`src/rtl/en_pulse_sequencer.sv`:
```
// Enable-strobe source: settle after reset, then ON bursts of a latched length, each followed by a fixed gap.
// Optional embedded concurrent checks when EN_PULSE_SEQ_SVA_EN is defined.
//
// state  | meaning
// SETTLE | post-reset hold, counting SETTLE_CYC cycles before ready
// IDLE   | ready=1, waiting for start
// ON     | en=1, on_cnt counting toward the latched length
// GAP    | en=0, busy=1 for GAP_CYC cycles after every burst
module en_pulse_sequencer #(
    parameter int CNT_W      = 8,
    parameter int SETTLE_CYC = 4,
    parameter int GAP_CYC    = 2
) (
    input  logic             clk,
    input  logic             rst,
    input  logic             start,
    input  logic             stop,
    input  logic [CNT_W-1:0] on_len,
    output logic             en,
    output logic             busy,
    output logic             ready,
    output logic             done,
    output logic [CNT_W-1:0] on_cnt
);

    localparam logic [1:0] S_SETTLE = 2'd0;
    localparam logic [1:0] S_IDLE   = 2'd1;
    localparam logic [1:0] S_ON     = 2'd2;
    localparam logic [1:0] S_GAP    = 2'd3;

    localparam int SETTLE_W = (SETTLE_CYC > 1) ? $clog2(SETTLE_CYC) : 1;
    localparam int GAP_W    = (GAP_CYC > 1) ? $clog2(GAP_CYC) : 1;
    localparam logic [SETTLE_W-1:0] SETTLE_LAST = SETTLE_W'(SETTLE_CYC - 1);
    localparam logic [GAP_W-1:0]    GAP_LAST    = GAP_W'(GAP_CYC - 1);

    logic [1:0]          state_q,  state_d;
    logic [SETTLE_W-1:0] settle_q, settle_d;
    logic [GAP_W-1:0]    gap_q,    gap_d;
    logic [CNT_W-1:0]    len_q,    len_d;
    logic [CNT_W-1:0]    cnt_q,    cnt_d;
    logic                en_q,     en_d;
    logic                busy_q,   busy_d;
    logic                ready_q,  ready_d;
    logic                done_q,   done_d;

    // All outputs are computed for the next cycle so they come straight from flops.
    always_comb begin
        state_d  = state_q;
        settle_d = settle_q;
        gap_d    = gap_q;
        len_d    = len_q;
        cnt_d    = cnt_q;
        en_d     = 1'b0;
        busy_d   = 1'b0;
        ready_d  = 1'b0;
        done_d   = 1'b0;
        case (state_q)
            S_SETTLE: begin
                if (settle_q == SETTLE_LAST) begin
                    state_d = S_IDLE;
                    ready_d = 1'b1;
                end else begin
                    settle_d = settle_q + SETTLE_W'(1);
                end
            end
            S_IDLE: begin
                if (start) begin
                    state_d = S_ON;
                    len_d   = (on_len == '0) ? CNT_W'(1) : on_len;
                    cnt_d   = CNT_W'(1);
                    en_d    = 1'b1;
                    busy_d  = 1'b1;
                end else begin
                    ready_d = 1'b1;
                end
            end
            S_ON: begin
                busy_d = 1'b1;
                // Abort takes priority, even on the final cycle, so an abort never reports done.
                if (stop) begin
                    state_d = S_GAP;
                    gap_d   = GAP_LAST;
                end else if (cnt_q == len_q) begin
                    state_d = S_GAP;
                    gap_d   = GAP_LAST;
                    done_d  = 1'b1;
                end else begin
                    cnt_d = cnt_q + CNT_W'(1);
                    en_d  = 1'b1;
                end
            end
            S_GAP: begin
                if (gap_q == '0) begin
                    state_d = S_IDLE;
                    ready_d = 1'b1;
                end else begin
                    gap_d  = gap_q - GAP_W'(1);
                    busy_d = 1'b1;
                end
            end
            default: begin
                state_d  = S_SETTLE;
                settle_d = '0;
            end
        endcase
    end

    always_ff @(posedge clk) begin
        if (!rst) begin
            state_q  <= S_SETTLE;
            settle_q <= '0;
            gap_q    <= '0;
            len_q    <= '0;
            cnt_q    <= '0;
            en_q     <= 1'b0;
            busy_q   <= 1'b0;
            ready_q  <= 1'b0;
            done_q   <= 1'b0;
        end else begin
            state_q  <= state_d;
            settle_q <= settle_d;
            gap_q    <= gap_d;
            len_q    <= len_d;
            cnt_q    <= cnt_d;
            en_q     <= en_d;
            busy_q   <= busy_d;
            ready_q  <= ready_d;
            done_q   <= done_d;
        end
    end

    assign en     = en_q;
    assign busy   = busy_q;
    assign ready  = ready_q;
    assign done   = done_q;
    assign on_cnt = cnt_q;

`ifdef EN_PULSE_SEQ_SVA_EN
    // Length of the current en run, excluding the present cycle.
    logic [CNT_W:0] sva_run_q;

    always_ff @(posedge clk) begin
        if (!rst) begin
            sva_run_q <= '0;
        end else if (en_q) begin
            sva_run_q <= sva_run_q + (CNT_W+1)'(1);
        end else begin
            sva_run_q <= '0;
        end
    end

    a_en_busy: assert property (@(posedge clk) disable iff (!rst) en_q |-> busy_q)
        $info("a_en_busy held at %0t", $time);
    else
        $error("a_en_busy violated at %0t", $time);

    a_done_not_en: assert property (@(posedge clk) disable iff (!rst) done_q |-> !en_q)
        $info("a_done_not_en held at %0t", $time);
    else
        $error("a_done_not_en violated at %0t", $time);

    a_rise_after_start: assert property (@(posedge clk) disable iff (!rst)
        $rose(en_q) |-> $past(start && ready_q))
        $info("a_rise_after_start held at %0t", $time);
    else
        $error("a_rise_after_start violated at %0t", $time);

    a_en_len: assert property (@(posedge clk) disable iff (!rst)
        en_q |-> (sva_run_q < {1'b0, len_q}))
        $info("a_en_len held at %0t", $time);
    else
        $error("a_en_len violated at %0t", $time);

    a_ready_idle: assert property (@(posedge clk) disable iff (!rst) ready_q |-> !busy_q)
        $info("a_ready_idle held at %0t", $time);
    else
        $error("a_ready_idle violated at %0t", $time);
`else
    // Checks not compiled; functional logic above is unchanged.
`endif

endmodule

```
`config.mk`:
```
export PLATFORM = ihp-sg13g2
export DESIGN_NAME = en_pulse_sequencer
export DESIGN_NICKNAME = d
export VERILOG_FILES = /design/src/rtl/en_pulse_sequencer.sv
export SDC_FILE = /design/constraint.sdc
export NUM_CORES = 1
export LEC_CHECK = 0
export ABC_AREA = 1
export ABC_CLOCK_PERIOD_IN_PS = 2380
export BUFFER_PORTS_ARGS = -buffer_cell sg13g2_buf_2
export CORE_MARGIN = 22
export CORE_UTILIZATION = 59
export DETAILED_ROUTE_END_ITERATION = 8
export PLACE_DENSITY = 0.84
export REMOVE_ABC_BUFFERS = 1
export SLEW_MARGIN = 20
export SYNTH_ARGS = -nofsm -noshare
export SYNTH_HDL_FRONTEND = slang
export SYNTH_SLANG_ARGS = --single-unit
```
`constraint.sdc`:
```
create_clock -name clk -period 2.38 [get_ports clk]
set_input_delay 0.238 -clock clk [delete_from_list [all_inputs] [get_ports clk]]
set_output_delay 0.238 -clock clk [all_outputs]
set_load 0.005 [all_outputs]
```
==> After elaboration in Yosys (flattened, before gate mapping) <==
Cells that the tools add are included.
{ "word_totals": {"reg_bits": 25, "input_bits": 12, "output_inout_bits": 12} }
{ "classes": {"addsub": 3, "n_eq_ne": 11, "mux": 26, "bitwise_logic": 3, "n_reduce_logical": 10} }
{ "op_table": {"columns": ["cell", "n"], "rows": [
  ["$mux 8", 4],
  ["$pmux 8 s2", 1],
  ["$mux 1", 11],
  ["$mux 2", 5],
  ["$ne 2x2->1 const B", 5],
  ["$add 8x1->8 const B", 1],
  ["$eq 8x8->1", 1],
  ["$logic_not 8->1", 1],
  ["$pmux 2 s4", 1],
  ["$reduce_and 4->1", 2],
  ["$eq 2x2->1 const B", 3],
  ["$pmux 1 s3", 2],
  ["$reduce_and 2->1", 3],
  ["$pmux 1 s2", 2],
  ["$reduce_bool 2->1", 2],
  ["$ne 3x3->1 const B", 1],
  ["$not 1->1", 3],
  ["$reduce_or 3->1", 1],
  ["$add 2x1->2 const B", 1],
  ["$eq 2x1->1 const B", 1],
  ["$logic_not 2->1", 1],
  ["$sub 1x1->1 const B", 1]
]} }

==> Longest topological paths before layout <==
Gate-level depths: netlist (run 1).
{ "logic_depth": {"ltp_word": 4, "ltp_mapped": 8} }

==> Worst setup path before layout (run 1) <==
OpenSTA, ideal clock, no wires.
{ "synth_timing": {"kind": "reg2reg", "startpoint": "reg cnt_q[0], in the netlist on_cnt[0]", "endpoint": "reg cnt_q[7], in the netlist on_cnt[7]", "setup_ns": 0.124, "arrival_ns": 0.791, "t_required_ns": 2.256, "slack_ns": 1.465, "path_stages_with_launch": 9, "path_cell_list": "dfrbpq_1 > xnor2_1 > nand2_1 > nor2_2 > nand2_2 > nand2_2 > buf_8 > nand3_1 > a21oi_2"} }
{ "synth_via": {"elab_chain_len": 4, "elab_cells_between_ends": 7} }
{ "synth_lines": {"columns": ["item", "line", "text"], "rows": [
  ["from (decl)", "40", "logic [CNT_W-1:0] cnt_q, cnt_d;"],
  ["from (signal assigned)", "124", "cnt_q <= cnt_d;"],
  ["$add 8x1->8", "88", "cnt_d = cnt_q + CNT_W'(1);"],
  ["$mux 8", "83", "end else if (cnt_q == len_q) begin"],
  ["$mux 8", "80", "if (stop) begin"],
  ["$pmux 8 s2", "57", "case (state_q)"]
]} }
Several ways; a longest one is shown, not always the timed one. The select of a mux whose other input is x is not followed.
A chain may end at the register's enable or synchronous reset.

==> Worst setup path after layout (run 1) <==
Ends and elaborated chain as after synthesis.

==> impl_metrics.toml, run 1 <==
[status]
outcome = "complete, no violations"

[worst_setup_path]
timing.reg2reg.setup_slack_ns = 1.11
critical_path.reg2reg.startpoint = "on_cnt[0]"
critPathMaxFanout = 6
worst_ep_arrival_time_ns = 1.34
crit_path_end_kind = "flop"
critical_path.cell_chain = "xnor2_1 > nand2_1 > nor2_2 > nand2_2 > nand2_2 > buf_1 > nand2_2 > buf_1 > nand2_1 > a21oi_2"
worst_r2r_path_depth = 10
cpMaxStageDelayCell = "sg13g2_dfrbpq_1"
crit_path_end = "on_cnt[7]"
crit_path_max_incr_delay_ns = 0.27
critPathRequiredTime_ns = 2.45
kind_of_start_point_of_the_critical_path = "flop"
worstSetupStartpoint = "on_cnt[0]"
path_common_cell = "sg13g2_nand2_2"
critical_path.reg2reg.endpoint = "on_cnt[7]"
criticalPathCategory = "flop to flop"

[sta]
setup_viol = 0
fin_crit_ns = 1.27
max_slew_margin_pct = 93.4
tightestPinTransition_ns = 0.166
min_period_over_period_pct = 53.2
finalHoldViolCount = 0
clock_skew_ns = 0.00988
tns_ns = 0
drv_fanout = 0
unrepaired_setup_endpoints_after_global_routing = "no"
total_count_of_max_transition_violations_in_the_final_report = 0
fmaxAchievable_mhz = 791

[clock_tree]
path_clk_slew_ns = 0.07
cts.htree.levels = 2
clock_tree_from_tritoncts = "done"
cts.root.buffer_cell = "sg13g2_buf_2"
cts_repair_resize_count = 0
cts_hold_buf = 0
cts_post_setup_buffers_inserted = 0
insertion_delay_ns = 0.19
cts-buffers-inserted = 5
tritoncts_num_sinks = 25
cts-root-to-sink-buffers = 2

[floorplanning]
core.rowCount = 16
floorplan.die.height_um = 109
num_tap_cells = 0
initial_utilization_pct = 63.3
io_pins = 24
placeableCoreArea_mm2 = 0.00389
fp.dieW_um = 109
floorplan.die_area_mm2 = 0.0118

[synthesis]
post_synth_num_cell_types = 24
synth-seq-area-share_pct = 49.7
post_synth_mux_area_share_pct = 0
ys_seq_elements = 25
post_synth_inst_count = 164
synth-warning-count = 1
yosys.area_share.simple_pct = 25.2
avgSynthCellArea_um2 = 15.0
synth_comb_area_leader = "simple AND/OR/NAND/NOR gates"
post_synth_instance_area_mm2 = 0.00246
synth_xor_area_share_pct = 5.31
synth-compound-area-share_pct = 12.2

[layout]
fillers = 201
nets = 232
n_antenna_cell = 0
final_layout_size_suffix_gt1_share_pct = 19.5
layout.cells.most_common = "sg13g2_buf_2"
multi_input_comb_area_mm2 = 0.00105
final_cell_area_mm2 = 0.00290
flow.area_growth_from_synthesis_pct = 17.8
layout.area.seq_mm2 = 0.00122
most-common-layout-cells = "28 x sg13g2_buf_2, 25 x sg13g2_dfrbpq_1, 25 x sg13g2_tiehi, 21 x sg13g2_inv_1, 21 x sg13g2_a21oi_1"

[global_route]
grt_antenna_before_repair = 0
grt_first_pass_wirelength_um = 6730
groute.usage.overall_pct = 4.93
overflow = 0
largest_net_degree_at_the_start_of_global_routing = 9
grt_pass1_vias = 1151

[pwr]
power.switching_uw = 256
internal_power_uw = 797
power_density_mw_per_mm2 = 363
clockPowerShare_pct = 12.5
switching_share_pct = 24.3
power.share.sequential_pct = 66.0
combinationalPowerShare_pct = 21.6
peakVddDrop_mv = 3.26
static-leakage-power_uw = 0.0706

[drt]
detailroute.via_count = 1140
antenna_left = 0
finalWirelength_um = 4080
residual_drc_count = 0
viasPerCell = 5.16
drt-pass1-iter-count = 4
initialDrtViolationCount = 58
wl_per_cell_um = 18.5

[placement]
global_placement_routability_congestion = 0.529
io_buffers = 23
dpl.hpwl_um = 3310
standard_cell_area_after_detailed_placement_mm2 = 0.00284

[hold_path]
worstHoldStart = "stop"
holdCritPathClass = "input port to flop"

[run]
drv_cap = 0
cell families (layout without fill, tap and decap cells):
logic type             count (synthesis)  in the layout
AND/OR/NAND/NOR                       71             71
AO/OA/AOI/OAI                         32             32
buffers and inverters                 26             59
flip-flops                            25             25
XOR/XNOR                               9              9
other                                  1             25
state kept, by name, indices dropped and copies added (netlist names):
name	flops
len_q	8
state_q	2
on_cnt	8
gap_q	1
done	1
busy	1
settle_q	2
en	1
ready	1
power groups by stage:
stage	Sequential, uW	Combinational [uW]	Clock (uW)
finish	695	227	131
global route	697	260	150
CTS	694	229	136
detailed placement	707	228	0
global placement	705	219	0
floorplan	700	164	0
per-layer routing:
metal	track usage [%]	vias up	wire length [um]
Metal1	-	641	-
Metal2	12.3	475	2170
Metal3	7.94	22	1800
Metal4	0	2	105
Metal5	0	-	7
final cells by class:
cell class                      count  area share [%]
Clock buffer                        5            1.56
Clock inverter                      3           0.563
Inverter                           20            3.88
Multi-Input combinational cell    112            36.3
Sequential cell                    25            42.2
Tie cell                           25            6.26
Timing Repair Buffer               31            9.20
how the worst min path moves through the flow:
stage                     endpoint  cells after the start
final                         done                      2
after floorplan           len_q[4]                      2
after detailed placement  len_q[4]                      2
after global routing          done                      2
after CTS                     done                      2
after global placement    len_q[4]                      2
worst max-delay path: cells and delay by family (launching register included):
| kind | cells | cell delay [ns] |
|---|---|---|
| compound gates | 1 | 0.05 |
| xor+xnor | 1 | 0.12 |
| buf+inv | 2 | 0.27 |
| flops | 1 | 0.27 |
| simple gates | 6 | 0.44 |
cell usage after synthesis:
master,number,area (um2)
sg13g2_a21oi_1,21,191
sg13g2_a21oi_2,2,29.0
sg13g2_and2_1,3,27.2
sg13g2_buf_1,2,14.5
sg13g2_buf_2,3,27.2
sg13g2_buf_8,1,23.6
sg13g2_dfrbpq_1,25,1220
sg13g2_inv_1,18,98.0
sg13g2_inv_2,2,14.5
sg13g2_nand2_1,19,138
sg13g2_nand2_2,5,54.4
sg13g2_nand2b_1,1,9.07
sg13g2_nand2b_2,1,14.5
sg13g2_nand3_1,13,118
sg13g2_nand4_1,1,10.9
sg13g2_nor2_1,14,102
sg13g2_nor2_2,3,32.7
sg13g2_nor2b_2,1,12.7
sg13g2_nor3_1,7,63.5
sg13g2_nor3_2,1,16.3
sg13g2_nor4_1,2,21.8
sg13g2_o21ai_1,9,81.6
sg13g2_tiehi,1,7.26
sg13g2_xnor2_1,9,131
per-stage QoR:
step / worst slack, ns / power (uW) / cells / hold slack, ns / utilization, %
floorplan: 1.16 / 864 / 182 / 0.272 / -
global placement: 1.19 / 924 / 213 / 0.285 / 72.9
detailed placement: 1.14 / 935 / 213 / 0.287 / 72.9
CTS: 1.11 / 1060 / 221 / 0.180 / 74.5
global route: 0.979 / 1110 / 221 / 0.171 / 74.5
finish: 1.11 / 1050 / 221 / 0.188 / 74.5
(Power assumes the default switching activity.)
==> run 2, diff against run 1 <==
- ABC_AREA: 1 -> 0
- ABC_CLOCK_PERIOD_IN_PS: 2380 -> 1240
- CORE_UTILIZATION: 59 -> 56
- PLACE_DENSITY: 0.84 -> 0.8
- clock period: 2.38 -> 1.24 ns (I/O delays scaled with it)
==> impl_metrics.toml, run 2 <==
[run]
drv_cap = 0

[clock_tree]
insertion_delay_ns = 0.21
cts-buffers-inserted = 5
cts.htree.levels = 2
tritoncts_num_sinks = 25
cts_post_setup_buffers_inserted = 0
cts.root.buffer_cell = "sg13g2_buf_2"
clock_tree_from_tritoncts = "done"
path_clk_slew_ns = 0.08
cts-root-to-sink-buffers = 2
cts_hold_buf = 0

[pwr]
totalPowerFinal_uw = 1680
static-leakage-power_uw = 0.0963
peakVddDrop_mv = 11.1
power_density_mw_per_mm2 = 595

[layout]
final_layout_size_suffix_gt1_share_pct = 18.1
fillers = 214
nets = 210
flow.area_growth_from_synthesis_pct = 16.8
most-common-layout-cells = "28 x sg13g2_buf_2, 25 x sg13g2_tiehi, 24 x sg13g2_nand2_1, 23 x sg13g2_dfrbpq_1, 16 x sg13g2_a21oi_1"
layout.cells.most_common = "sg13g2_buf_2"
n_antenna_cell = 0
layout.area.seq_mm2 = 0.00123
multi_input_comb_area_mm2 = 0.00103
final_cell_area_mm2 = 0.00281

[status]
outcome = "complete, no violations"

[sta]
fmaxAchievable_mhz = 860
max_slew_margin_pct = 91.1
setup_ws_ns = 0.0767
total_count_of_max_transition_violations_in_the_final_report = 0
finalHoldViolCount = 0
tns_ns = 0
unrepaired_setup_endpoints_after_global_routing = "no"
setup_viol = 0
clock_skew_ns = 0.0103
fin_crit_ns = 1.16
tightestPinTransition_ns = 0.224
drv_fanout = 0
min_period_over_period_pct = 93.8

[floorplanning]
io_pins = 24
fp.dieW_um = 110
initial_utilization_pct = 57.4
core.rowCount = 17
num_tap_cells = 0
placeableCoreArea_mm2 = 0.00419
floorplan.die.height_um = 110
floorplan.die_area_mm2 = 0.0120

[synthesis]
synthDominantAreaCellType = "sg13g2_dfrbpq_1"
avgSynthCellArea_um2 = 17.2
synth_common_cells = "25 x sg13g2_dfrbpq_1, 24 x sg13g2_nand2_1, 16 x sg13g2_a21oi_1"
postSynth.topFlopCell = "sg13g2_dfrbpq_1"
ys_seq_elements = 25
synthMostInstantiatedCell = "sg13g2_dfrbpq_1"
synth.top_cells.by_area = "sg13g2_dfrbpq_1 51%, sg13g2_nand2_1 7.2%, sg13g2_a21oi_1 6.0%"
synth-warning-count = 1
post_synth_num_cell_types = 29
yosys.area.top_type_share_pct = 50.8
post_synth_instance_area_mm2 = 0.00241
synth-seq-area-share_pct = 50.8
post_synth_inst_count = 140

[global_route]
grt_first_pass_wirelength_um = 7070
groute.usage.overall_pct = 5.23
grt_antenna_before_repair = 0
largest_net_degree_at_the_start_of_global_routing = 9
grt_pass1_vias = 1135
overflow = 0

[worst_setup_path]
critPathRequiredTime_ns = 1.34
cpMaxStageDelayCell = "sg13g2_dfrbpq_1"
critical_path.cell_chain = "xor2_1 > nor4_2 > a21o_1 > nand2b_1 > mux2_1"
crit_path_max_incr_delay_ns = 0.24
kind_of_start_point_of_the_critical_path = "flop"
crit_path_end_kind = "flop"
worst_ep_arrival_time_ns = 1.26
critPathMaxFanout = 7
criticalPathCategory = "flop to flop"

[placement]
dpl.hpwl_um = 3370
dp_slack_ns = 0.0941
standard_cell_area_after_detailed_placement_mm2 = 0.00275
io_buffers = 23
global_placement_routability_congestion = 0.525

[drt]
finalWirelength_um = 4190
wl_per_cell_um = 21.1
antenna_left = 0
initialDrtViolationCount = 75
residual_drc_count = 0
detailroute.via_count = 1131
viasPerCell = 5.68
drt-pass1-iter-count = 4

[hold_path]
holdCritPathClass = "input port to flop"
## run 2: per-layer routing
metal / up-vias / global-route usage (%) / wire length, um / share of wire [%]
Metal1: 594 / - / - / -
Metal2: 508 / 13.6 / 2220 / 53
Metal3: 26 / 8.06 / 1800 / 43
Metal4: 3 / 0 / 138 / 3.3
Metal5: - / 0 / 28 / 0.67
## run 2: kinds of logic after synthesis
kind of cell | after synthesis | synth area share, %
flops | 25 | 50.8
buf+inv | 12 | 6.25
mux | 1 | 0.753
other cells | 1 | 0.301
xor+xnor | 8 | 4.82
compound gates | 31 | 12.7
simple gates | 62 | 24.4
## run 2: critical path: cells and delay by family, from the launching register on
kind / cells / cell delay [ns]
compound gates: 1 / 0.23
xor+xnor: 1 / 0.12
flops: 1 / 0.24
mux: 1 / 0.16
simple gates: 2 / 0.31
## run 2: final cells by class
cell class / instances / share of cell area (%)
Inverter: 6 / 1.16
Clock inverter: 3 / 0.580
Multi-Input combinational cell: 102 / 36.6
Clock buffer: 5 / 1.61
Sequential cell: 25 / 43.6
Timing Repair Buffer: 33 / 9.99
Tie cell: 25 / 6.45
## run 2: final timing paths
| check | from | end | slack, ns | depth (start not counted) |
|---|---|---|---|---|
| hold reg to reg | settle_q[1] | settle_q[1] | 0.32 | 2 |
| setup / recovery | on_cnt[3] | on_cnt[4] | 0.08 | 5 |
| hold / removal | on_len[1] | len_q[1] | 0.1 | 3 |
| setup reg to reg | on_cnt[3] | on_cnt[4] | 0.08 | 5 |
## run 2: repair_timing
action                                  in CTS  in global routing
hold endpoints to repair                     0                  0
gates resized for setup                      0                  3
endpoints found under the setup margin       0                  3
## run 2: metrics by stage
step | hold WS (ns) | utilization [%] | cells
after floorplan | 0.211 | - | 158
after global placement | 0.292 | 65.5 | 191
after detailed placement | 0.300 | 65.5 | 191
after CTS | 0.0810 | 67.0 | 199
after global routing | 0.0707 | 67.1 | 199
final | 0.0953 | 67.1 | 199
## run 2: report_power, final
| group | switching (uW) | internal, uW | total, uW |
|---|---|---|---|
| combinational | 138 | 91.0 | 229 |
| sequential | 26.7 | 1160 | 1190 |
| clock | 169 | 88.4 | 258 |
| total | 334 | 1340 | 1680 |
==> run 3, diff against run 2 <==
- ABC_CLOCK_PERIOD_IN_PS: 1240 -> 1350
- CORE_UTILIZATION: 56 -> 59
- CTS_CLUSTER_SIZE: unset -> 6
- PLACE_DENSITY: 0.8 -> 0.84
- clock period: 1.24 -> 1.35 ns (I/O delays scaled with it)
==> impl_metrics.toml, run 3 (same netlist as run 2, synthesis figures left out) <==
[clock_tree]
cts-root-to-sink-buffers = 2
cts_post_setup_buffers_inserted = 0
cts_repair_resize_count = 0
insertion_delay_ns = 0.21
path_clk_slew_ns = 0.07
tritoncts_num_sinks = 25
cts-buffers-inserted = 5
clock_tree_from_tritoncts = "done"
cts_hold_buf = 0
cts.root.buffer_cell = "sg13g2_buf_2"
cts.htree.levels = 2

[sta]
tightestPinTransition_ns = 0.221
finalHoldViolCount = 0
holdWs_ns = 0.0975
unrepaired_setup_endpoints_after_global_routing = "no"
total_count_of_max_transition_violations_in_the_final_report = 0
fin_crit_ns = 1.23
max_slew_margin_pct = 91.2
fmaxAchievable_mhz = 813
min_period_over_period_pct = 91.1
clock_skew_ns = 0.00744
setup_viol = 0
tns_ns = 0
drv_fanout = 0

[hold_path]
holdCritPathClass = "input port to flop"
worstHoldStart = "on_len[6]"

[global_route]
gr-usage-metal3_pct = 7.44
groute.usage.overall_pct = 5.28
overflow = 0
global_routing_metal2_resource_utilization_pct = 14.7
grt_first_pass_wirelength_um = 6480
largest_net_degree_at_the_start_of_global_routing = 9
globalRoutemetal4Util_pct = 0
grt_antenna_before_repair = 0
busiest_layer = "Metal2"
grt_pass1_vias = 1081

[layout]
nets = 207
layout.cells.most_common = "sg13g2_buf_2"
final_layout_size_suffix_gt1_share_pct = 16.8
flow.area_growth_from_synthesis_pct = 15.7
most-common-layout-cells = "28 x sg13g2_buf_2, 25 x sg13g2_dfrbpq_1, 25 x sg13g2_tiehi, 24 x sg13g2_nand2_1, 16 x sg13g2_a21oi_1"
n_antenna_cell = 0

[worst_setup_path]
cpMaxStageDelayCell = "sg13g2_dfrbpq_1"
critical_path.reg2reg.endpoint = "on_cnt[0]"
worstSetupStartpoint = "on_cnt[5]"
critPathRequiredTime_ns = 1.42
worst_ep_arrival_time_ns = 1.30
criticalPathCategory = "flop to flop"
critical_path.cell_chain = "xor2_1 > nor4_2 > and2_1 > buf_1 > nor2_1 > a221oi_1"
timing.reg2reg.setup_slack_ns = 0.12
kind_of_start_point_of_the_critical_path = "flop"
crit_path_end = "on_cnt[0]"
crit_path_end_kind = "flop"
worst_r2r_path_depth = 6
critical_path.reg2reg.startpoint = "on_cnt[5]"
critPathMaxFanout = 7
crit_path_max_incr_delay_ns = 0.25

[floorplanning]
floorplan.die.height_um = 108
placeableCoreArea_mm2 = 0.00383
io_pins = 24
core.rowCount = 16
fp.dieW_um = 108
initial_utilization_pct = 62.9
num_tap_cells = 0
floorplan.die_area_mm2 = 0.0116

[drt]
dr_wl_metal3_um = 1750
viasPerCell = 5.62
detailroute.via_count = 1101
antenna_left = 0
wl_metal2_um = 2160
wl_per_cell_um = 20.7
initialDrtViolationCount = 110
finalWirelength_um = 4060
drt-pass1-iter-count = 4
residual_drc_count = 0
metal4_length_um = 142

[pwr]
static-leakage-power_uw = 0.0799
totalPowerFinal_uw = 1530
peakVddDrop_mv = 5.95
power_density_mw_per_mm2 = 548

[status]
outcome = "complete, no violations"

[run]
drv_cap = 0

[placement]
io_buffers = 23
dpl.hpwl_um = 3310
global_placement_routability_congestion = 0.522
run 3: worst min path at each step:
| stage | to | slack (ns) | cells after the start |
|---|---|---|---|
| floorplan | len_q[0] | 0.22 | 2 |
| global placement | settle_q[1] | 0.29 | 2 |
| detailed placement | len_q[6] | 0.30 | 2 |
| CTS | len_q[3] | 0.09 | 3 |
| global route | len_q[3] | 0.08 | 3 |
| finish | len_q[6] | 0.1 | 3 |
run 3: layer usage:
metal   share of wire [%]  vias up
Metal1                  -      587
Metal2                 53      478
Metal3                 43       36
Metal4                3.5        0
Metal5                  0        -
run 3: final cells by class:
type	instances	area, um2
multi-input combinational	102	1030
timing repair buffer	30	259
fill	170	1050
inverter	6	32.7
clock inverter	3	16.3
sequential	25	1220
clock buffer	5	45.4
tie	25	181
run 3: where the power goes:
group,switching [uW],internal [uW]
clock,146,80.9
combinational,128,79.3
sequential,23.9,1070
run 3: critical path: cells and delay by family (launching register included):
| family | cells | cell delay [ns] |
|---|---|---|
| XOR/XNOR | 1 | 0.14 |
| buffers and inverters | 1 | 0.14 |
| AO/OA/AOI/OAI | 1 | 0.13 |
| AND/OR/NAND/NOR | 3 | 0.43 |
| flip-flops | 1 | 0.25 |
run 3: stage by stage:
| stage | worst slack [ns] | instance area [um2] | std cells | utilization [%] |
|---|---|---|---|---|
| after floorplan | 0.295 | 2470 | 158 | - |
| after global placement | 0.218 | 2730 | 188 | 71.1 |
| after detailed placement | 0.153 | 2730 | 188 | 71.1 |
| after CTS | 0.130 | 2790 | 196 | 72.7 |
| after global routing | 0.0456 | 2790 | 196 | 72.7 |
| final | 0.120 | 2790 | 196 | 72.7 |
